This design was run with modified .lib files in place of the original ASAP7 PDK's. Gate delays, capacitances and power were changed (see the excerpt below), so these are not the results of the original ASAP7. The PDK's .lef, .gds and wire RC files are unchanged.

### config.mk
export PLATFORM = asap7
export DESIGN_NAME = voice_allocator
export DESIGN_NICKNAME = d
export VERILOG_FILES = /design/src/rtl/voice_allocator.sv
export SDC_FILE = /design/constraint.sdc
export NUM_CORES = 1
export LEC_CHECK = 0
export ABC_AREA = 1
export BC_NLDM_LIB_FILES = /design/modified/asap7sc7p5t_AO_RVT_FF_nldm_211120.lib /design/modified/asap7sc7p5t_INVBUF_RVT_FF_nldm_220122.lib /design/modified/asap7sc7p5t_OA_RVT_FF_nldm_211120.lib /design/modified/asap7sc7p5t_SIMPLE_RVT_FF_nldm_211120.lib /design/modified/asap7sc7p5t_SEQ_RVT_FF_nldm_220123.lib
export BUFFER_PORTS_ARGS = -buffer_cell BUFx2_ASAP7_75t_R
export CAP_MARGIN = 0
export CELL_PAD_IN_SITES_DETAIL_PLACEMENT = 0
export CELL_PAD_IN_SITES_GLOBAL_PLACEMENT = 1
export CORE_MARGIN = 1
export CORE_UTILIZATION = 49
export CORNER = BC
export CTS_CLUSTER_DIAMETER = 10
export DETAILED_ROUTE_END_ITERATION = 7
export PLACE_DENSITY_LB_ADDON = 0.1
export SLEW_MARGIN = 5
export SYNTH_ARGS = -nofsm -noshare
export SYNTH_HDL_FRONTEND = slang
export SYNTH_SLANG_ARGS = --single-unit
### constraint.sdc
# times in ps, capacitances in fF
create_clock -name mclk -period 310 [get_ports mclk]
set_clock_uncertainty 20 [all_clocks]
set_input_delay 31 -clock mclk [delete_from_list [all_inputs] [get_ports mclk]]
set_output_delay 31 -clock mclk [all_outputs]
set_load 5 [all_outputs]
### src/rtl/voice_allocator.sv
// Polyphonic voice allocator: accepts note-on/note-off events one at a time,
// scans every voice over NUM_VOICES cycles to find a matching, a free and the
// oldest voice, then commits the event to one voice in a single edge.
//
// Event handshake: an event is accepted on a rising edge where ev_valid and
// ev_ready are both 1. ev_ready is high only while idle, so ev_valid held
// during a scan is ignored, and ev_* only matter on the accepting edge.
module voice_allocator #(
    parameter int NUM_VOICES    = 4,
    parameter int FREQ_RES_BITS = 8,
    parameter int VOLUME_BITS   = 8,
    parameter int NOTE_BITS     = 7,
    parameter int AGE_BITS      = 8
) (
    input  logic                                mclk,
    input  logic                                rst_n,
    input  logic                                ev_valid,
    output logic                                ev_ready,
    input  logic                                ev_on,
    input  logic [NOTE_BITS-1:0]                ev_note,
    input  logic [FREQ_RES_BITS-1:0]            ev_freq,
    input  logic [VOLUME_BITS-1:0]              ev_vel,
    output logic [NUM_VOICES*FREQ_RES_BITS-1:0] voice_freq,
    output logic [NUM_VOICES*VOLUME_BITS-1:0]   voice_vol,
    output logic [NUM_VOICES-1:0]               voice_active,
    output logic [NUM_VOICES-1:0]               voice_rst,
    output logic                                steal
);

    localparam int IDX_W = (NUM_VOICES > 1) ? $clog2(NUM_VOICES) : 1;
    localparam logic [IDX_W-1:0]    LAST_IDX = IDX_W'(NUM_VOICES - 1);
    localparam logic [AGE_BITS-1:0] AGE_MAX  = '1;

    typedef enum logic [1:0] {IDLE, SCAN, COMMIT} state_t;

    state_t state_q, state_d;
    logic   armed_q;
    logic   accept;

    // Per-voice state.
    logic [FREQ_RES_BITS-1:0] freq_q   [NUM_VOICES];
    logic [VOLUME_BITS-1:0]   vol_q    [NUM_VOICES];
    logic [NOTE_BITS-1:0]     note_q   [NUM_VOICES];
    logic [AGE_BITS-1:0]      age_q    [NUM_VOICES];
    logic [NUM_VOICES-1:0]    active_q;
    logic [NUM_VOICES-1:0]    rst_pulse_q;
    logic                     steal_q;

    // Latched event (ev_on with zero velocity is folded into note-off here).
    logic                     lat_on;
    logic [NOTE_BITS-1:0]     lat_note;
    logic [FREQ_RES_BITS-1:0] lat_freq;
    logic [VOLUME_BITS-1:0]   lat_vel;

    // Scan cursor and candidates.
    logic [IDX_W-1:0]    idx_q;
    logic                match_found, free_found, old_found;
    logic [IDX_W-1:0]    match_idx, free_idx, old_idx;
    logic [AGE_BITS-1:0] old_age;

    logic [IDX_W-1:0]    target;
    logic                is_steal;

    assign ev_ready = armed_q && (state_q == IDLE);
    assign accept   = ev_valid && ev_ready;

    // State register; armed_q keeps ev_ready low until the first edge after reset.
    always_ff @(posedge mclk or negedge rst_n) begin
        if (!rst_n) begin
            state_q <= IDLE;
            armed_q <= 1'b0;
        end else begin
            state_q <= state_d;
            armed_q <= 1'b1;
        end
    end

    // Next-state logic: one scan cycle per voice, then a single commit cycle.
    always_comb begin
        state_d = state_q;
        case (state_q)
            IDLE:    if (accept) state_d = SCAN;
            SCAN:    if (idx_q == LAST_IDX) state_d = COMMIT;
            COMMIT:  state_d = IDLE;
            default: state_d = IDLE;
        endcase
    end

    // Target selection for a note-on: retrigger a match, else a free voice, else steal the oldest.
    always_comb begin
        target   = old_idx;
        is_steal = 1'b0;
        if (match_found)     target = match_idx;
        else if (free_found) target = free_idx;
        else                 is_steal = 1'b1;
    end

    // Datapath: latch the event, accumulate scan candidates, apply the commit.
    always_ff @(posedge mclk or negedge rst_n) begin
        if (!rst_n) begin
            for (int i = 0; i < NUM_VOICES; i++) begin
                freq_q[i] <= '0;
                vol_q[i]  <= '0;
                note_q[i] <= '0;
                age_q[i]  <= '0;
            end
            active_q    <= '0;
            rst_pulse_q <= '0;
            steal_q     <= 1'b0;
            lat_on      <= 1'b0;
            lat_note    <= '0;
            lat_freq    <= '0;
            lat_vel     <= '0;
            idx_q       <= '0;
            match_found <= 1'b0;
            free_found  <= 1'b0;
            old_found   <= 1'b0;
            match_idx   <= '0;
            free_idx    <= '0;
            old_idx     <= '0;
            old_age     <= '0;
        end else begin
            rst_pulse_q <= '0;
            steal_q     <= 1'b0;
            case (state_q)
                IDLE: begin
                    if (accept) begin
                        lat_on      <= ev_on && (ev_vel != '0);
                        lat_note    <= ev_note;
                        lat_freq    <= ev_freq;
                        lat_vel     <= ev_vel;
                        idx_q       <= '0;
                        match_found <= 1'b0;
                        free_found  <= 1'b0;
                        old_found   <= 1'b0;
                    end
                end
                SCAN: begin
                    if (active_q[idx_q] && (note_q[idx_q] == lat_note) && !match_found) begin
                        match_found <= 1'b1;
                        match_idx   <= idx_q;
                    end
                    if (!active_q[idx_q] && !free_found) begin
                        free_found <= 1'b1;
                        free_idx   <= idx_q;
                    end
                    // Strict greater-than keeps the lowest index on an age tie.
                    if (active_q[idx_q] && (!old_found || (age_q[idx_q] > old_age))) begin
                        old_found <= 1'b1;
                        old_idx   <= idx_q;
                        old_age   <= age_q[idx_q];
                    end
                    idx_q <= idx_q + 1'b1;
                end
                COMMIT: begin
                    if (lat_on) begin
                        for (int i = 0; i < NUM_VOICES; i++) begin
                            if (IDX_W'(i) == target) begin
                                freq_q[i]      <= lat_freq;
                                vol_q[i]       <= lat_vel;
                                note_q[i]      <= lat_note;
                                age_q[i]       <= '0;
                                active_q[i]    <= 1'b1;
                                rst_pulse_q[i] <= 1'b1;
                            end else if (active_q[i] && (age_q[i] != AGE_MAX)) begin
                                age_q[i] <= age_q[i] + 1'b1;
                            end
                        end
                        steal_q <= is_steal;
                    end else if (match_found) begin
                        active_q[match_idx] <= 1'b0;
                        vol_q[match_idx]    <= '0;
                    end
                end
                default: ;
            endcase
        end
    end

    // Pack per-voice registers onto the flat output buses.
    always_comb begin
        voice_freq = '0;
        voice_vol  = '0;
        for (int i = 0; i < NUM_VOICES; i++) begin
            voice_freq[i*FREQ_RES_BITS +: FREQ_RES_BITS] = freq_q[i];
            voice_vol[i*VOLUME_BITS +: VOLUME_BITS]      = vol_q[i];
        end
    end

    assign voice_active = active_q;
    assign voice_rst    = rst_pulse_q;
    assign steal        = steal_q;

endmodule

### asap7_excerpts/config.mk
# From asap7/config.mk (excerpt)
# The design's config.mk overrides what is set with ?=.
export DONT_USE_CELLS          = *x1p*_ASAP7* *xp*_ASAP7*
export DONT_USE_CELLS          += SDF* ICG*
export MIN_ROUTING_LAYER       ?= M2
export MIN_CLK_ROUTING_LAYER   ?= M4
export MAX_ROUTING_LAYER       ?= M7
### asap7_excerpts/tech.lef
# From asap7/lef/asap7_tech_1x_201209.lef (excerpt)
LAYER M1
  TYPE ROUTING ;
  DIRECTION VERTICAL ;
  PITCH 0.036 ;
  WIDTH 0.018 ;
END M1
LAYER M2
  TYPE ROUTING ;
  DIRECTION HORIZONTAL ;
  WIDTH 0.018 ;
  PITCH 0.045 0.036 ;
END M2
LAYER M3
  TYPE ROUTING ;
  DIRECTION VERTICAL ;
  PITCH 0.036 ;
  WIDTH 0.018 ;
END M3
LAYER M4
  TYPE ROUTING ;
  DIRECTION HORIZONTAL ;
  PITCH 0.048 ;
  WIDTH 0.024 ;
END M4
LAYER M5
  TYPE ROUTING ;
  DIRECTION VERTICAL ;
  PITCH 0.048 ;
  WIDTH 0.024 ;
END M5
LAYER M6
  TYPE ROUTING ;
  DIRECTION HORIZONTAL ;
  PITCH 0.064 ;
  WIDTH 0.032 ;
END M6
LAYER M7
  TYPE ROUTING ;
  DIRECTION VERTICAL ;
  PITCH 0.064 ;
  WIDTH 0.032 ;
  TYPE ROUTING ;
  DIRECTION VERTICAL ;
END M7
# From asap7/lef/asap7sc7p5t_28_R_1x_220121a.lef (excerpt)
SITE asap7sc7p5t
  CLASS CORE ;
  SIZE 0.054 BY 0.270 ;
END asap7sc7p5t
### asap7_excerpts/setRC.tcl
# From asap7/setRC.tcl (excerpt)
# kohm/um and fF/um, for estimates until the routed wires are extracted.
set_layer_rc -layer M2 -resistance 4.62311E-02 -capacitance 1.84542E-01
set_layer_rc -layer M3 -resistance 3.63251E-02 -capacitance 1.53955E-01
set_layer_rc -layer M4 -resistance 2.03083E-02 -capacitance 1.89434E-01
set_layer_rc -layer M5 -resistance 1.93005E-02 -capacitance 1.71593E-01
set_layer_rc -layer M6 -resistance 1.18619E-02 -capacitance 1.76146E-01
set_layer_rc -layer M7 -resistance 1.25311E-02 -capacitance 1.47030E-01
set_wire_rc -signal -resistance 3.23151E-02 -capacitance 1.73323E-01
set_wire_rc -clock -resistance 5.13971E-02 -capacitance 1.44549E-01
### asap7_excerpts/modified/cells.lib
/* Modified .lib (not the original ASAP7 values) */
/* An excerpt, not the whole library; the values are the modified ones that the flow read. Cells:
   for some kinds of gate, the type with the most instances after synthesis of the first run. It
   also covers part of the worst setup path after layout of the first run. Delay tables are given
   for some arcs of that path, cut to the rows and columns near its slews and loads. The other
   tables are samples, cut to their first index points. All files have the units and conditions of
   the first. Everything else is left out. */
/* /design/modified/asap7sc7p5t_AO_RVT_FF_nldm_211120.lib (modified) */
library (asap7sc7p5t_AO_RVT_FF_nldm_211120) {
  delay_model : table_lookup;
  capacitive_load_unit (1,ff);
  leakage_power_unit : "1pW";
  time_unit : "1ps";
  voltage_unit : "1V";
  nom_voltage : 0.77;
  lu_table_template (delay_template_7x7_x1) {
    variable_1 : input_net_transition;
    variable_2 : total_output_net_capacitance;
  }
  cell (AO21x1_ASAP7_75t_R) {
    area : 0.08748;
    leakage_power () {
      value : 88.5763;
    }
    pin (Y) {
      direction : output;
      function : "(A1 * A2) + (B)";
      timing () {
        related_pin : "A1";
        timing_sense : positive_unate;
        timing_type : combinational;
        cell_rise (delay_template_7x7_x1) {
          index_1 ("5, 10, 20");
          index_2 ("0.72, 1.44");
          values ( \
            "13.6591, 16.1789", \
            "14.6317, 17.1556", \
            "16.242, 18.8121" \
          );
        }
      }
    }
    pin (A1) {
      direction : input;
      capacitance : 0.886611;
    }
    pin (A2) {
      direction : input;
      capacitance : 0.906867;
    }
    pin (B) {
      direction : input;
      capacitance : 0.907282;
    }
  }
}
/* /design/modified/asap7sc7p5t_INVBUF_RVT_FF_nldm_220122.lib (modified) */
library (asap7sc7p5t_INVBUF_RVT_FF_nldm_211120) {
  lu_table_template (delay_template_7x7_x1) {
    variable_1 : input_net_transition;
    variable_2 : total_output_net_capacitance;
  }
  cell (BUFx3_ASAP7_75t_R) {
    area : 0.08748;
    leakage_power () {
      value : 170.909;
    }
    pin (Y) {
      direction : output;
      function : "A";
      timing () {
        related_pin : "A";
        timing_sense : positive_unate;
        timing_type : combinational;
        cell_rise (delay_template_7x7_x1) {
          index_1 ("5, 10");
          index_2 ("5.76, 11.52, 23.04");
          values ( \
            "10.1862, 13.5344, 20.0125", \
            "11.1286, 14.472, 20.951" \
          );
        }
      }
    }
    pin (A) {
      direction : input;
      capacitance : 1.0472;
    }
  }
  cell (BUFx6f_ASAP7_75t_R) {
    area : 0.1458;
    pin (Y) {
      direction : output;
      function : "A";
      timing () {
        related_pin : "A";
        timing_sense : positive_unate;
        timing_type : combinational;
        cell_fall (delay_template_7x7_x1) {
          index_1 ("40, 80");
          index_2 ("46.08, 92.16, 184.32");
          values ( \
            "24.9989, 36.4826, 59.3566", \
            "29.2607, 40.7745, 63.6338" \
          );
        }
      }
    }
    pin (A) {
      direction : input;
      capacitance : 2.01307;
    }
  }
  cell (INVx1_ASAP7_75t_R) {
    area : 0.04374;
    leakage_power () {
      value : 43.0534;
    }
    pin (Y) {
      direction : output;
      function : "!A";
      timing () {
        related_pin : "A";
        timing_sense : negative_unate;
        timing_type : combinational;
        cell_fall (delay_template_7x7_x1) {
          index_1 ("10, 20");
          index_2 ("1.44, 2.88");
          values ( \
            "6.19063, 8.86837", \
            "7.92496, 11.1999" \
          );
        }
      }
    }
    pin (A) {
      direction : input;
      capacitance : 0.786273;
    }
  }
}
/* /design/modified/asap7sc7p5t_OA_RVT_FF_nldm_211120.lib (modified) */
library (asap7sc7p5t_OA_RVT_FF_nldm_211120) {
  lu_table_template (delay_template_7x7_x1) {
    variable_1 : input_net_transition;
    variable_2 : total_output_net_capacitance;
  }
  power_lut_template (power_template_7x7_x1) {
    variable_1 : input_transition_time;
    variable_2 : total_output_net_capacitance;
  }
  cell (OAI21x1_ASAP7_75t_R) {
    area : 0.11664;
    leakage_power () {
      value : 93.4061;
    }
    pin (Y) {
      direction : output;
      function : "(!A1 * !A2) + (!B)";
      timing () {
        related_pin : "A1";
        timing_sense : negative_unate;
        timing_type : combinational;
        cell_rise (delay_template_7x7_x1) {
          index_1 ("5, 10, 20, 40, 80, 160");
          index_2 ("0.72, 1.44, 2.88");
          values ( \
            "4.87942, 6.10563, 8.47808", \
            "5.84289, 7.04986, 9.42957", \
            "7.45082, 8.94368, 11.4928", \
            "9.63725, 11.5791, 14.8508", \
            "12.7378, 15.2485, 19.5242", \
            "17.4948, 20.6545, 26.0063" \
          );
        }
      }
      internal_power () {
        related_pin : "B";
        when : "(!A1 * A2)";
        rise_power (power_template_7x7_x1) {
          index_1 ("5, 10, 20");
          index_2 ("0.72, 1.44, 2.88");
          values ( \
            "0.457298, 0.46614, 0.478438", \
            "0.446704, 0.45204, 0.463314", \
            "0.44683, 0.45088, 0.455099" \
          );
        }
      }
    }
    pin (A1) {
      direction : input;
      capacitance : 1.46227;
    }
    pin (A2) {
      direction : input;
      capacitance : 1.27313;
    }
    pin (B) {
      direction : input;
      capacitance : 1.62709;
    }
  }
}
/* /design/modified/asap7sc7p5t_SIMPLE_RVT_FF_nldm_211120.lib (modified) */
library (asap7sc7p5t_SIMPLE_RVT_FF_nldm_250407) {
  lu_table_template (delay_template_7x7) {
    variable_1 : input_net_transition;
    variable_2 : total_output_net_capacitance;
  }
  power_lut_template (power_template_7x7) {
    variable_1 : input_transition_time;
    variable_2 : total_output_net_capacitance;
  }
  cell (AND3x1_ASAP7_75t_R) {
    area : 0.08748;
    cell_leakage_power : 54.81;
    leakage_power () {
      value : 54.81;
    }
    pin (Y) {
      direction : output;
      function : "(A * B * C)";
      timing () {
        related_pin : "A";
        timing_sense : positive_unate;
        timing_type : combinational;
        cell_rise (delay_template_7x7) {
          index_1 ("5, 10");
          index_2 ("0.72, 1.44");
          values ( \
            "9.78098, 11.3706", \
            "10.5607, 12.1416" \
          );
        }
      }
    }
    pin (A) {
      direction : input;
      capacitance : 0.679455;
    }
    pin (B) {
      direction : input;
      capacitance : 0.636945;
    }
    pin (C) {
      direction : input;
      capacitance : 0.671234;
    }
  }
  cell (NAND2x1_ASAP7_75t_R) {
    area : 0.08748;
    cell_leakage_power : 116.836;
    leakage_power () {
      value : 116.836;
    }
    pin (Y) {
      direction : output;
      function : "(!A) + (!B)";
      timing () {
        related_pin : "B";
        timing_sense : negative_unate;
        timing_type : combinational;
        cell_rise (delay_template_7x7) {
          index_1 ("10, 20, 40");
          index_2 ("0.72, 1.44");
          values ( \
            "4.8384, 6.14816", \
            "6.22864, 7.9608", \
            "8.26441, 10.5338" \
          );
        }
      }
    }
    pin (A) {
      direction : input;
      capacitance : 1.56452;
    }
    pin (B) {
      direction : input;
      capacitance : 1.5668;
    }
  }
  cell (NOR2x1_ASAP7_75t_R) {
    area : 0.08748;
    cell_leakage_power : 68.8093;
    leakage_power () {
      value : 68.8093;
    }
    pin (Y) {
      direction : output;
      function : "(!A * !B)";
      timing () {
        related_pin : "B";
        timing_sense : negative_unate;
        timing_type : combinational;
        cell_fall (delay_template_7x7) {
          index_1 ("10, 20");
          index_2 ("1.44, 2.88, 5.76, 11.52");
          values ( \
            "6.53207, 9.05702, 13.9535, 23.6031", \
            "8.22708, 11.2394, 16.2081, 25.8924" \
          );
        }
      }
      internal_power () {
        related_pin : "B";
        rise_power (power_template_7x7) {
          index_1 ("5, 10, 20");
          index_2 ("0.72, 1.44");
          values ( \
            "0.786749, 0.804931", \
            "0.766534, 0.781612", \
            "0.762962, 0.770612" \
          );
        }
      }
    }
    pin (A) {
      direction : input;
      capacitance : 1.1766;
    }
    pin (B) {
      direction : input;
      capacitance : 1.19253;
    }
  }
  cell (OR2x2_ASAP7_75t_R) {
    area : 0.08748;
    cell_leakage_power : 128.159;
    leakage_power () {
      value : 128.159;
    }
    pin (Y) {
      direction : output;
      function : "(A) + (B)";
      timing () {
        related_pin : "A";
        timing_sense : positive_unate;
        timing_type : combinational;
        cell_rise (delay_template_7x7) {
          index_1 ("5, 10");
          index_2 ("1.44, 2.88");
          values ( \
            "12.5697, 14.6423", \
            "13.9431, 16.0104" \
          );
        }
      }
    }
    pin (A) {
      direction : input;
      capacitance : 0.57986;
    }
    pin (B) {
      direction : input;
      capacitance : 0.577762;
    }
  }
  cell (TIEHIx1_ASAP7_75t_R) {
    area : 0.04374;
    cell_leakage_power : 1.35781;
    leakage_power () {
      value : 1.35781;
    }
    pin (H) {
      direction : output;
      function : "1";
    }
  }
  cell (XOR2x2_ASAP7_75t_R) {
    area : 0.16038;
    cell_leakage_power : 266.547;
    leakage_power () {
      value : 266.547;
    }
    pin (Y) {
      direction : output;
      function : "(A * !B) + (!A * B)";
      timing () {
        related_pin : "A";
        timing_sense : non_unate;
        timing_type : combinational;
        cell_rise (delay_template_7x7) {
          index_1 ("5, 10");
          index_2 ("1.44, 2.88");
          values ( \
            "26.5221, 29.4904", \
            "28.2068, 31.1799" \
          );
        }
      }
    }
    pin (A) {
      direction : input;
      capacitance : 1.05558;
    }
    pin (B) {
      direction : input;
      capacitance : 1.14664;
    }
  }
}
/* /design/modified/asap7sc7p5t_SEQ_RVT_FF_nldm_220123.lib (modified) */
library (asap7sc7p5t_SEQ_RVT_FF_nldm_220123) {
  lu_table_template (delay_template_7x7) {
    variable_1 : input_net_transition;
    variable_2 : total_output_net_capacitance;
  }
  power_lut_template (passive_power_template_7x1) {
    variable_1 : input_transition_time;
  }
  cell (DFFASRHQNx1_ASAP7_75t_R) {
    area : 0.37908;
    leakage_power () {
      value : 238.339;
    }
    pin (QN) {
      direction : output;
      function : "IQN";
      timing () {
        related_pin : "CLK";
        timing_sense : non_unate;
        timing_type : rising_edge;
        cell_fall (delay_template_7x7) {
          index_1 ("10, 20");
          index_2 ("5.76, 11.52, 23.04");
          values ( \
            "65.4551, 83.0099, 114.321", \
            "68.6249, 86.1766, 117.482" \
          );
        }
      }
    }
    pin (CLK) {
      direction : input;
      capacitance : 0.734602;
      internal_power () {
        when : "(!D * !RESETN * !SETN * !QN)";
        rise_power (passive_power_template_7x1) {
          index_1 ("5, 10");
          values ( \
            "0.36795, 0.362626" \
          );
        }
      }
    }
    pin (D) {
      direction : input;
      capacitance : 0.910206;
    }
    pin (RESETN) {
      direction : input;
      capacitance : 1.17225;
    }
    pin (SETN) {
      direction : input;
      capacitance : 1.70011;
    }
    ff (IQN,IQNN) {
      clear : "!SETN";
      clocked_on : "CLK";
      next_state : "!D";
      preset : "!RESETN";
    }
  }
}
The following results are with the modified .lib, not the original.
## Cells and area after synthesis of the first run, for the excerpt's cell types

Cells by type:

| cell type | number | total area (µm²) |
|---|---|---|
| DFFASRHQNx1 | 179 | 67.855 |
| INVx1 | 170 | 7.436 |
| NOR2x1 | 143 | 12.510 |
| OAI21x1 | 137 | 15.980 |
| AO21x1 | 95 | 8.311 |
| NAND2x1 | 80 | 6.998 |
| AND3x1 | 79 | 6.911 |
| BUFx3 | 20 | 1.750 |
| BUFx6f | 9 | 1.312 |
| XOR2x2 | 4 | 0.642 |
| OR2x2 | 3 | 0.262 |
| TIEHIx1 | 1 | 0.044 |
| types not in the excerpt (23) | 177 | 19.421 |
| total | 1097 | 149.430 |

## Worst setup path after layout of the first run, arc by arc

Extracted parasitics: loads include the wires, and delays are computed at the effective capacitance, not at the whole load.

| start of the path | value |
|---|---|
| path kind | register to register |
| clock arrival at the launching flip-flop | 47.9 ps |

Arc by arc:

| cell type | pins | edges | wire delay to the input (ps) | input slew (ps) | fanout | load capacitance (fF) | arc delay (ps) | arrival at the output (ps) |
|---|---|---|---|---|---|---|---|---|
| DFFASRHQNx1 | CLK->QN | rise->fall | 0.0 | 14.0 | 3 | 6.12 | 67.7 | 115.6 |
| BUFx6f | A->Y | fall->fall | 0.3 | 48.9 | 40 | 55.02 | 18.3 | 134.2 |
| OAI21x1 | A1->Y | fall->rise | 25.1 | 82.7 | 1 | 1.55 | 15.7 | 175.0 |
| NOR2x1 | B->Y | rise->fall | 0.2 | 18.4 | 3 | 4.40 | 13.3 | 188.5 |
| OAI21x1 | A1->Y | fall->rise | 0.3 | 19.9 | 1 | 1.66 | 9.3 | 198.1 |
| NAND2x1 | A->Y | rise->fall | 0.1 | 11.4 | 1 | 1.71 | 5.5 | 203.7 |
| NAND2x1 | A->Y | fall->rise | 0.2 | 7.1 | 2 | 3.14 | 9.2 | 213.1 |
| NOR2x2 | A->Y | rise->fall | 0.3 | 14.9 | 3 | 3.76 | 9.1 | 222.5 |
| NAND2x1 | A->Y | fall->rise | 0.2 | 10.9 | 2 | 2.66 | 9.3 | 231.9 |
| INVx1 | A->Y | rise->fall | 0.2 | 13.3 | 1 | 1.54 | 6.9 | 239.0 |
| OAI21x1 | A1->Y | fall->rise | 0.1 | 8.6 | 1 | 1.20 | 6.4 | 245.5 |
| BUFx3 | A->Y | rise->rise | 0.1 | 8.4 | 10 | 22.54 | 19.1 | 264.7 |
| NAND3x1 | A->Y | rise->fall | 2.8 | 33.5 | 1 | 1.61 | 7.4 | 275.0 |
| NAND2x1 | B->Y | fall->rise | 0.1 | 11.7 | 1 | 0.98 | 5.6 | 280.6 |

| at the end point | value |
|---|---|
| data arrival time | 280.7 ps |
| data required time | 319.0 ps |
| setup slack | 38.4 ps |

The following results are with the modified .lib, not the original.
==> flow_summary_export.csv, run 1 <==
group,metric,value,unit
global_route,first_global_vias,9594,
final_layout,drive_gt1_share,24.76,%
routing,drc_errors,0,
worst_setup_path,slowest_delay,68,ps
sta,setup_tns,0,ps
logic_synthesis,synth_most_common_cell,"DFFASRHQNx1",
logic_synthesis,yosysWarnings,1,
clock_network,clkTransAtPathRegs,14,ps
routing,vias,10530,
logic_synthesis,synth_comb_area_leader,"compound AO/OA/AOI/OAI gates",
clock_network,tritoncts,"built",
logic_synthesis,synthXorXnorAreaFrac,0.5464,%
outcome,status,"completed",
clock_network,root_buffer,"BUFx4",
worst_setup_path,path_class,"flip-flop to flip-flop",
final_layout,antenna_cells,0,
worst_setup_path,crit_chain,"BUFx6f -> OAI21x1 -> NOR2x1 -> OAI21x1 -> NAND2x1 -> NAND2x1 -> NOR2x2 -> NAND2x1 -> INVx1 -> OAI21x1 -> BUFx3 -> NAND3x1 -> NAND2x1",
logic_synthesis,synth_top_area_cell,"DFFASRHQNx1",
job,drv_cap,0,
die,die_h,19.46,um
clock_network,cts_sinks,179,
placement,io_buffer_count,100,
placement,gp_congestion,0.5536,
pwr,p_leak,104.6,nW
worst_setup_path,critical_path.slowest_cell,"DFFASRHQNx1",
worst_setup_path,r2r_slack,38,ps
sta,hold_viol_final,0,
routing,first_iter_violations,187,
sta,clock.fmax,3682,MHz
sta,rsz0062_at_grt,"no",
worst_setup_path,critical_path_arrival,281,ps
routing,wirelength,3.088,mm
routing,viasPerCell,6.576,
clock_network,clk_latency,48,ps
pwr,power_density,29290,nW/um^2
logic_synthesis,synth-adder-area-share,0,%
die,start_util,49.73,%
worst_setup_path,crit_fanout,40,
worst_setup_path,reg2reg_from,"idx_q[0]",
pwr,fin_total_pwr,5.181,mW
sta,setup_viol,0,
logic_synthesis,synth-seq-cells,179,
die,core_area,300.5,sq um
worst_setup_path,r2r-end,"old_idx[0]",
sta,min_period,271.6,ps
logic_synthesis,yosysTopAreaCellShare,45.41,%
pwr,switching_share,48.34,%
pwr,p_int,2.676,mW
logic_synthesis,synth_common_cells,"179 x DFFASRHQNx1, 170 x INVx1, 143 x NOR2x1, 137 x OAI21x1, 95 x AO21x1",
logic_synthesis,synth-compound-area-share,22.53,%
clock_network,ctsResizeCount,0,
logic_synthesis,synth_cells,1097,
global_route,grt_pass1_wl,4.960,mm
logic_synthesis,postSynthAreaPerCell,0.1362,sq um
logic_synthesis,async_flop_share,100.0,%
pwr,p_clk_share,17.8,%
routing,firstDrtPassIters,3,
die,fp-row-count,64,
routing,drt.antenna.violating_nets,0,
worst_setup_path,required,319,ps
pwr,p_sw,2.504,mW
die,die_area,378.8,sq um
pwr,ir_drop,0.007693,V
worst_setup_path,cpMostUsedCell,"NAND2x1",
worst_setup_path,startpoint_type,"flip-flop",
logic_synthesis,ys.flop_type,"DFFASRHQNx1",
placement,dp_hpwl,2.218,mm
sta,slew_headroom,54.74,%
die,die_x,19.46,um
final_layout,nets,1488,
sta,timing.final.crit_share,87.62,%
sta,drv_slew,0,
logic_synthesis,yosysUniqueCellTypes,35,
pwr,seqPwrFrac,28.6,%
pwr,pwr-share-comb,53.7,%
sta,worst_pin_slew,144.8,ps
clock_network,cts_made_buffers,17,
worst_setup_path,worstRegToRegCells,13,
clock_network,cts_max_path_buffers,2,
logic_synthesis,synthSimpleGateAreaFrac,22.41,%
routing,routedWlPerCell,1.928,um
logic_synthesis,syn_area,149.4,sq um
worst_setup_path,end_kind,"flip-flop",
global_route,grtUsageTotal,10.17,%
hold_path,hold_path_class,"input pin to async pin",
die,ios,101,
global_route,grt-ovfl-total,0,
clock_network,htree_levels,4,
logic_synthesis,synth_seq_area_share,45.41,%
logic_synthesis,netlist_top_cells_area,"DFFASRHQNx1 45%, OAI21x1 11%, NOR2x1 8.4%",
global_route,grt_max_degree,42,
final_layout,syn2layout_area_growth,18.35,%
[sequential cells by signal, indices dropped and copies added, names as in the netlist, 2 cells and up]
signal        count
voice_vol        32
idx_q             2
old_age           8
lat_freq          8
free_idx          2
voice_active      4
state_q           2
old_idx           2
note_q           28
lat_note          7
match_idx         2
voice_freq       32
lat_vel           8
voice_rst         4
age_q            32
[timing repair]
item	4_1_cts	5_1_grt
hold buffers	102	0
setup buffers	0	0
endpoints found under the hold margin	74	0
[stage by stage]
step	setup slack, ps	hold slack (ps)	util [%]	std cells	cell area [sq um]
final	38.37	0.5109	58.86	1602	176.9
after global routing	37.30	1.030	58.86	1602	176.9
after CTS	43.88	0.7720	58.86	1602	176.9
after detailed placement	49.02	14.91	54.76	1468	164.5
after global placement	52.95	14.62	54.76	1468	164.5
after floorplan	84.82	-8.101	-	1276	157.3
[metal layers]
metal  global-route usage (%)  wire [um]  up-vias
M7                          0          0        -
M4                      2.172        217       75
M1                          -          -     4055
M3                      20.63       1536      483
M2                      24.54       1259     5921
M5                      2.333         73        0
M6                          0          0        0
[logic make-up after synthesis]
logic type                after synthesis
other                                   1
AOI/OAI and AO/OA                     312
xor gates and xnor gates                5
and+or+nand+nor                       368
buffers and inverters                 232
DFF                                   179
[worst max-delay path: cells and delay by family, from the launching register on]
family / cells / cell delay (ps)
flops: 1 / 68
buf+inv: 3 / 44
compound gates: 3 / 31
simple gates: 7 / 59
[cell usage in the layout, fill, tap and decap left out, types with 2 or more instances in the layout]
cell type and count:
NAND3x1 10, NOR2x2 4, OA21x2 47, OAI21x1 137, NAND2x1 80, OR2x2 3
AND3x1 79, INVx1 171, XOR2x2 4, AO21x1 95, OAI22x1 20, NAND2x2 2
OA22x2 4, AND4x1 3, INVx4 5, BUFx3 15, INVx8 2, BUFx2 201
TIEHIx1 180, OR4x1 2, AND2x4 2, BUFx6f 3, DFFASRHQNx1 179, NOR2x1 143
AOI21x1 6, AND2x2 39, BUFx10 16, INVx2 7, INVx3 4, INVx5 3
[final cells by class]
cell class / instances / area [sq um]
well taps: 128 / 3.732
inverters: 179 / 8.136
flip-flops and latches: 179 / 67.86
repair buffers: 219 / 16.40
fillers: 1673 / 123.6
tie cells: 180 / 7.873
clock buffers: 17 / 3.368
multi-input cells: 685 / 67.97
clock inverters: 15 / 1.516
[worst max-delay path by stage]
stage	endpoint	from
after floorplan	match_idx[1]	idx_q[0]
after global placement	age_q[27]	free_found
after detailed placement	age_q[25]	free_found
after CTS	age_q[25]	free_found
after global routing	age_q[25]	free_found
final	old_idx[0]	idx_q[0]
[power groups by stage]
stage,Sequential (mW),Combinational [mW],Clock [mW]
6_report,1.48,2.78,0.920
5_1_grt,1.50,2.90,0.954
4_1_cts,1.48,2.79,0.930
3_5_place_dp,1.49,2.66,0
3_3_place_gp,1.49,2.65,0
2_1_floorplan,1.46,2.42,0
(Power assumes the default switching activity.)
==> run 2, diff against run 1 <==
--- a/config.mk
+++ b/config.mk
@@ -14,6 +14,7 @@
 export CORE_MARGIN = 1
 export CORE_UTILIZATION = 49
 export CORNER = BC
+export CTS_BUF_LIST = BUFx4_ASAP7_75t_R BUFx8_ASAP7_75t_R BUFx16f_ASAP7_75t_R
 export CTS_CLUSTER_DIAMETER = 10
 export DETAILED_ROUTE_END_ITERATION = 7
 export PLACE_DENSITY_LB_ADDON = 0.1
The following results are with the modified .lib, not the original.
==> run 2 against run 1 <==
Cell count is 3.5% higher. Worst hold slack gained 3.8 ps. Clock power rose by 37%. Die area unchanged. First-iteration DRC count increased by 21%. Total power increased by 7.0%. Sequential share of layout area shrank 1.2 points. Critical endpoint is now old_age[5]. Largest power group unchanged.
==> flow_summary_export.csv, run 2 (synthesized netlist as in run 1, its figures left out) <==
group,metric,value,unit
outcome,status,"completed",
worst_setup_path,startpoint_type,"flip-flop",
routing,drt.antenna.violating_nets,0,
pwr,pwr-share-comb,50.6,%
placement,gp_congestion,0.5536,
worst_setup_path,crit_path_end,"old_age[5]",
worst_setup_path,required,332,ps
global_route,grtUsageTotal,10.47,%
job,drv_cap,0,
final_layout,antenna_cells,0,
final_layout,layout_commonest_cell,"BUFx2",
worst_setup_path,crit_fanout,40,
placement,pre_cts_slack,49.02,ps
worst_setup_path,end_kind,"flip-flop",
worst_setup_path,cpMostUsedCell,"NAND2x1",
pwr,power_density,30330,nW/um^2
global_route,grt-ovfl-total,0,
pwr,p_int,2.973,mW
hold_path,hold_path_class,"input pin to flip-flop",
clock_network,cts_max_path_buffers,2,
routing,wl_m4,232,um
sta,min_period,269.8,ps
routing,wl_m2,1.272,mm
pwr,p_sw,2.572,mW
final_layout,drive_gt1_share,27.52,%
global_route,first_global_vias,9863,
global_route,grt_pass1_wl,5.097,mm
clock_network,cts_made_buffers,17,
routing,wl_m3,1.602,mm
worst_setup_path,r2r_slack,40,ps
clock_network,root_buffer,"BUFx4",
pwr,seqPwrFrac,26.7,%
worst_setup_path,path_class,"flip-flop to flip-flop",
sta,drv_slew,0,
final_layout,utilization,60.84,%
worst_setup_path,crit_chain,"BUFx6f -> OAI21x1 -> NOR2x1 -> OAI21x1 -> NAND2x1 -> NAND2x1 -> INVx1 -> AND2x2 -> NAND2x1 -> INVx1 -> OAI21x1 -> BUFx3 -> NAND3x1 -> NAND2x1",
routing,routedWlPerCell,1.917,um
sta,hold_viol_final,0,
sta,setup_tns,0,ps
sta,holdWs,4.343,ps
worst_setup_path,reg2reg_from,"idx_q[0]",
worst_setup_path,path_depth,14,
die,fp-row-count,64,
pwr,ir_drop,0.01075,V
worst_setup_path,crit_family,"flip-flops",
routing,viasPerCell,6.552,
sta,slew_headroom,49.76,%
die,die_h,19.46,um
placement,io_buffer_count,100,
global_route,grt_max_degree,43,
worst_setup_path,slowest_delay,68,ps
worst_setup_path,r2r-end,"old_age[5]",
sta,clock.fmax,3706,MHz
die,die_area,378.8,sq um
die,ios,101,
pwr,p_leak,110.6,nW
worst_setup_path,critPathLaunch,"idx_q[0]",
pwr,p_clk_share,22.7,%
routing,vias,10860,
worst_setup_path,critical_path.slowest_cell,"DFFASRHQNx1",
routing,first_iter_violations,226,
die,core_area,300.5,sq um
placement,dp_hpwl,2.218,mm
sta,rsz0062_at_grt,"no",
final_layout,final_cell_mix,"257 x BUFx2, 180 x TIEHIx1, 179 x DFFASRHQNx1, 171 x INVx1, 143 x NOR2x1",
clock_network,cts_sinks,179,
final_layout,syn2layout_area_growth,22.33,%
sta,final.setup.worst_slack,40.17,ps
clock_network,tritoncts,"built",
worst_setup_path,path_buf_inv,4,
die,start_util,49.73,%
final_layout,nets,1544,
pwr,fin_total_pwr,5.545,mW
routing,drc_errors,0,
die,die_x,19.46,um
sta,timing.final.crit_share,87.04,%
worst_setup_path,worstRegToRegCells,14,
sta,setup_viol,0,
clock_network,htree_levels,4,
routing,wirelength,3.179,mm
worst_setup_path,critical_path_arrival,292,ps
sta,worst_pin_slew,160.8,ps
routing,firstDrtPassIters,4,
routing,route.top_layer_used,"M5",
clock_network,clk_latency,64,ps
clock_network,clkTransAtPathRegs,13,ps
pwr,switching_share,46.39,%
[run 2: cell count changes in the layout (fill, tap and decap cells not counted), sizes merged]
cell  before  now
BUF      236  292
[run 2: how the worst min path moves through the flow]
stage,start,endpoint,slack (ps),depth (start not counted)
2_1_floorplan,rst_n,age_q[0],-8,0
3_3_place_gp,rst_n,voice_vol[20],15,1
3_5_place_dp,rst_n,voice_vol[20],15,1
4_1_cts,ev_valid,match_found,0.04,5
5_1_grt,ev_vel[4],lat_vel[4],2,8
6_report,ev_vel[5],lat_vel[5],4,8
[run 2: power groups by stage]
stage,registers [mW],logic (mW),clock network (mW)
after floorplan,1.46,2.42,0
after global placement,1.49,2.65,0
after detailed placement,1.49,2.66,0
after CTS,1.48,2.82,1.27
after global routing,1.50,2.92,1.29
final,1.48,2.81,1.26
[run 2: cell type report]
type                            instances  area, sq um
Clock buffer                           17        5.234
Clock inverter                         15        1.516
Fill cell                            1636        117.7
Inverter                              179        8.136
Multi-Input combinational cell        685        67.97
Sequential cell                       179        67.86
Tap cell                              128        3.732
Tie cell                              180        7.873
Timing Repair Buffer                  275        20.48
[run 2: routing by layer]
layer | up-vias | global-route usage, %
M6 | 0 | 0
M5 | 0 | 2.215
M3 | 536 | 21.36
M4 | 79 | 2.551
M1 | 4167 | -
M2 | 6082 | 24.99
M7 | - | 0
[run 2: tightest hold or removal path, cell delays in order]
cell	delay (ps)
BUFx2	7
BUFx2	8
BUFx2	8
BUFx2	8
BUFx2	8
BUFx2	7
AO21x1	15
BUFx2	8
[run 2: stage by stage]
step	instances	area [sq um]
3_5_place_dp	1468	164.5
3_3_place_gp	1468	164.5
4_1_cts	1657	182.7
2_1_floorplan	1276	157.3
6_report	1658	182.8
5_1_grt	1658	182.8
[run 2: repair_timing]
item / in CTS / in global routing
setup buffers: 0 / 0
endpoints found under the hold margin: 199 / 1
hold buffers: 157 / 1
resized for setup: 0 / 0
==> run 3, diff against run 2 <==
--- a/config.mk
+++ b/config.mk
@@ -17,6 +17,7 @@
 export CTS_BUF_LIST = BUFx4_ASAP7_75t_R BUFx8_ASAP7_75t_R BUFx16f_ASAP7_75t_R
 export CTS_CLUSTER_DIAMETER = 10
 export DETAILED_ROUTE_END_ITERATION = 7
+export MAX_ROUTING_LAYER = M5
 export PLACE_DENSITY_LB_ADDON = 0.1
 export SLEW_MARGIN = 5
 export SYNTH_ARGS = -nofsm -noshare
The following results are with the modified .lib, not the original.
==> run 3 against run 2 <==
Cell count grew 0.66%. Total power down 0.39%. Critical endpoint is now age_q[25]. Clock power is essentially flat. First-iteration DRC count increased by 3.1%. Die area unchanged. Cell area up 0.40%. Fmax is 1.2% higher. Non-clock buffer count grew 12. Sequential share of layout area decreased by 0.15 points.
==> flow_summary_export.csv, run 3 (synthesized netlist as in run 1, its figures left out) <==
group,metric,value,unit
outcome,status,"completed",
final_layout,syn2layout_area_growth,22.82,%
routing,first_iter_violations,233,
final_layout,nets,1556,
sta,clock.fmax,3750,MHz
clock_network,clk_latency,64,ps
die,start_util,49.73,%
hold_path,hold_path_class,"input pin to flip-flop",
routing,routedWlPerCell,1.938,um
placement,pre_cts_slack,52.79,ps
worst_setup_path,reg2reg_from,"match_found",
sta,setup_tns,0,ps
worst_setup_path,crit_fanout,16,
clock_network,cts_sinks,179,
sta,slew_headroom,41.24,%
sta,min_period,266.7,ps
worst_setup_path,r2r-end,"age_q[25]",
die,core_area,300.5,sq um
placement,io_buffer_count,100,
clock_network,root_buffer,"BUFx4",
global_route,grt-ovfl-total,0,
worst_setup_path,r2r_slack,43,ps
global_route,grtUsagem4,2.428,%
hold_path,worstHoldStart,"ev_vel[7]",
die,fp-row-count,64,
global_route,first_global_vias,10070,
global_route,grtUsageTotal,13.84,%
worst_setup_path,crit_family,"simple AND/OR/NAND/NOR gates",
global_route,grt_pass1_wl,5.172,mm
die,die_h,19.46,um
sta,hold_viol_final,0,
global_route,gr-max-usage-layer,"M2",
job,drv_cap,0,
die,die_area,378.8,sq um
hold_path,hold_path_end,"lat_vel[7]",
worst_setup_path,critical_path_arrival,288,ps
clock_network,cts_setup_buffers,0,
clock_network,ctsHoldBuffers,169,
clock_network,clkTransAtPathRegs,13,ps
worst_setup_path,worstRegToRegCells,9,
sta,setup_viol,0,
final_layout,final_cell_mix,"267 x BUFx2, 180 x TIEHIx1, 179 x DFFASRHQNx1, 173 x INVx1, 143 x NOR2x1",
global_route,grt_use_m2,25.05,%
sta,holdWs,4.084,ps
pwr,p_leak,111.1,nW
clock_network,cts_max_path_buffers,2,
placement,dp_hpwl,2.217,mm
sta,drv_slew,0,
global_route,m3_usage,21.65,%
routing,drt.antenna.violating_nets,0,
sta,final.setup.worst_slack,43.32,ps
worst_setup_path,path_buf_inv,2,
sta,worst_pin_slew,188.0,ps
routing,wirelength,3.235,mm
pwr,power_density,30100,nW/um^2
hold_path,holdPathStages,8,
worst_setup_path,crit_chain,"INVx2 -> AO21x1 -> OA22x2 -> NOR2x2 -> AND2x4 -> INVx2 -> NAND2x1 -> NAND2x1 -> OAI22x1",
clock_network,tritoncts,"built",
placement,gp_congestion,0.5925,
final_layout,drive_gt1_share,27.90,%
worst_setup_path,slowest_delay,68,ps
die,die_x,19.46,um
worst_setup_path,startpoint_type,"flip-flop",
die,ios,101,
final_layout,utilization,61.08,%
worst_setup_path,end_kind,"flip-flop",
routing,firstDrtPassIters,4,
clock_network,htree_levels,4,
worst_setup_path,critical_path.slowest_cell,"DFFASRHQNx1",
routing,drc_errors,0,
worst_setup_path,required,331,ps
pwr,ir_drop,0.009985,V
clock_network,cts_made_buffers,17,
global_route,grt_max_degree,57,
final_layout,fillers,1668,
final_layout,antenna_cells,0,
sta,rsz0062_at_grt,"no",
routing,viasPerCell,6.439,
worst_setup_path,path_class,"flip-flop to flip-flop",
routing,vias,10750,
sta,timing.final.crit_share,86.03,%
final_layout,layout_commonest_cell,"BUFx2",
-- run 3: changes by cell type in the layout (fill, tap and decap cells not counted), sizes merged --
cell / delta
INV: -1
BUF: +12
-- run 3: layout make-up --
class,count,area (sq um),share of cell area [%]
clock buffer,17,5.234,2.852
multi-input combinational,685,67.97,37.04
tap,128,3.732,2.034
inverter,179,8.136,4.433
timing repair buffer,287,21.48,11.70
sequential,179,67.86,36.97
clock inverter,14,1.254,0.6832
tie,180,7.873,4.290
-- run 3: where the power goes --
group	internal, mW	switching (mW)	leakage (nW)
combinational	1.05	1.77	79.9
clock	0.718	0.509	7.88
sequential	1.20	0.280	23.3
total	2.97	2.55	111
-- run 3: how the worst max path moves through the flow --
stage | end | cells past startpoint | startpoint
after CTS | age_q[25] | 7 | state_q[1]
after global routing | age_q[25] | 9 | match_found
final | age_q[25] | 9 | match_found
after global placement | age_q[27] | 9 | match_found
after detailed placement | age_q[25] | 9 | match_found
after floorplan | match_idx[1] | 10 | idx_q[0]
-- run 3: worst register-to-register path: cells and delay by family, from the launching register on --
kind / cells / stage delay [ps]
AOI/OAI and AO/OA: 3 / 47
buffers and inverters: 2 / 31
DFF: 1 / 68
and+or+nand+nor: 4 / 82
-- run 3: layer usage --
layer | part of all wire (%) | vias up | routed length (um)
M3 | 50 | 432 | 1623
M1 | - | 4190 | -
M7 | 0 | - | 0
M5 | 3.1 | 0 | 99
M6 | 0 | 0 | 0
M4 | 6.2 | 88 | 201
M2 | 40 | 6036 | 1310
-- run 3: per-stage QoR --
stage	instance area, sq um	power, mW	cells
after floorplan	157.3	3.881	1276
after global placement	164.6	4.146	1469
after detailed placement	164.6	4.156	1469
after CTS	183.5	5.550	1669
after global routing	183.5	5.693	1669
final	183.5	5.523	1669
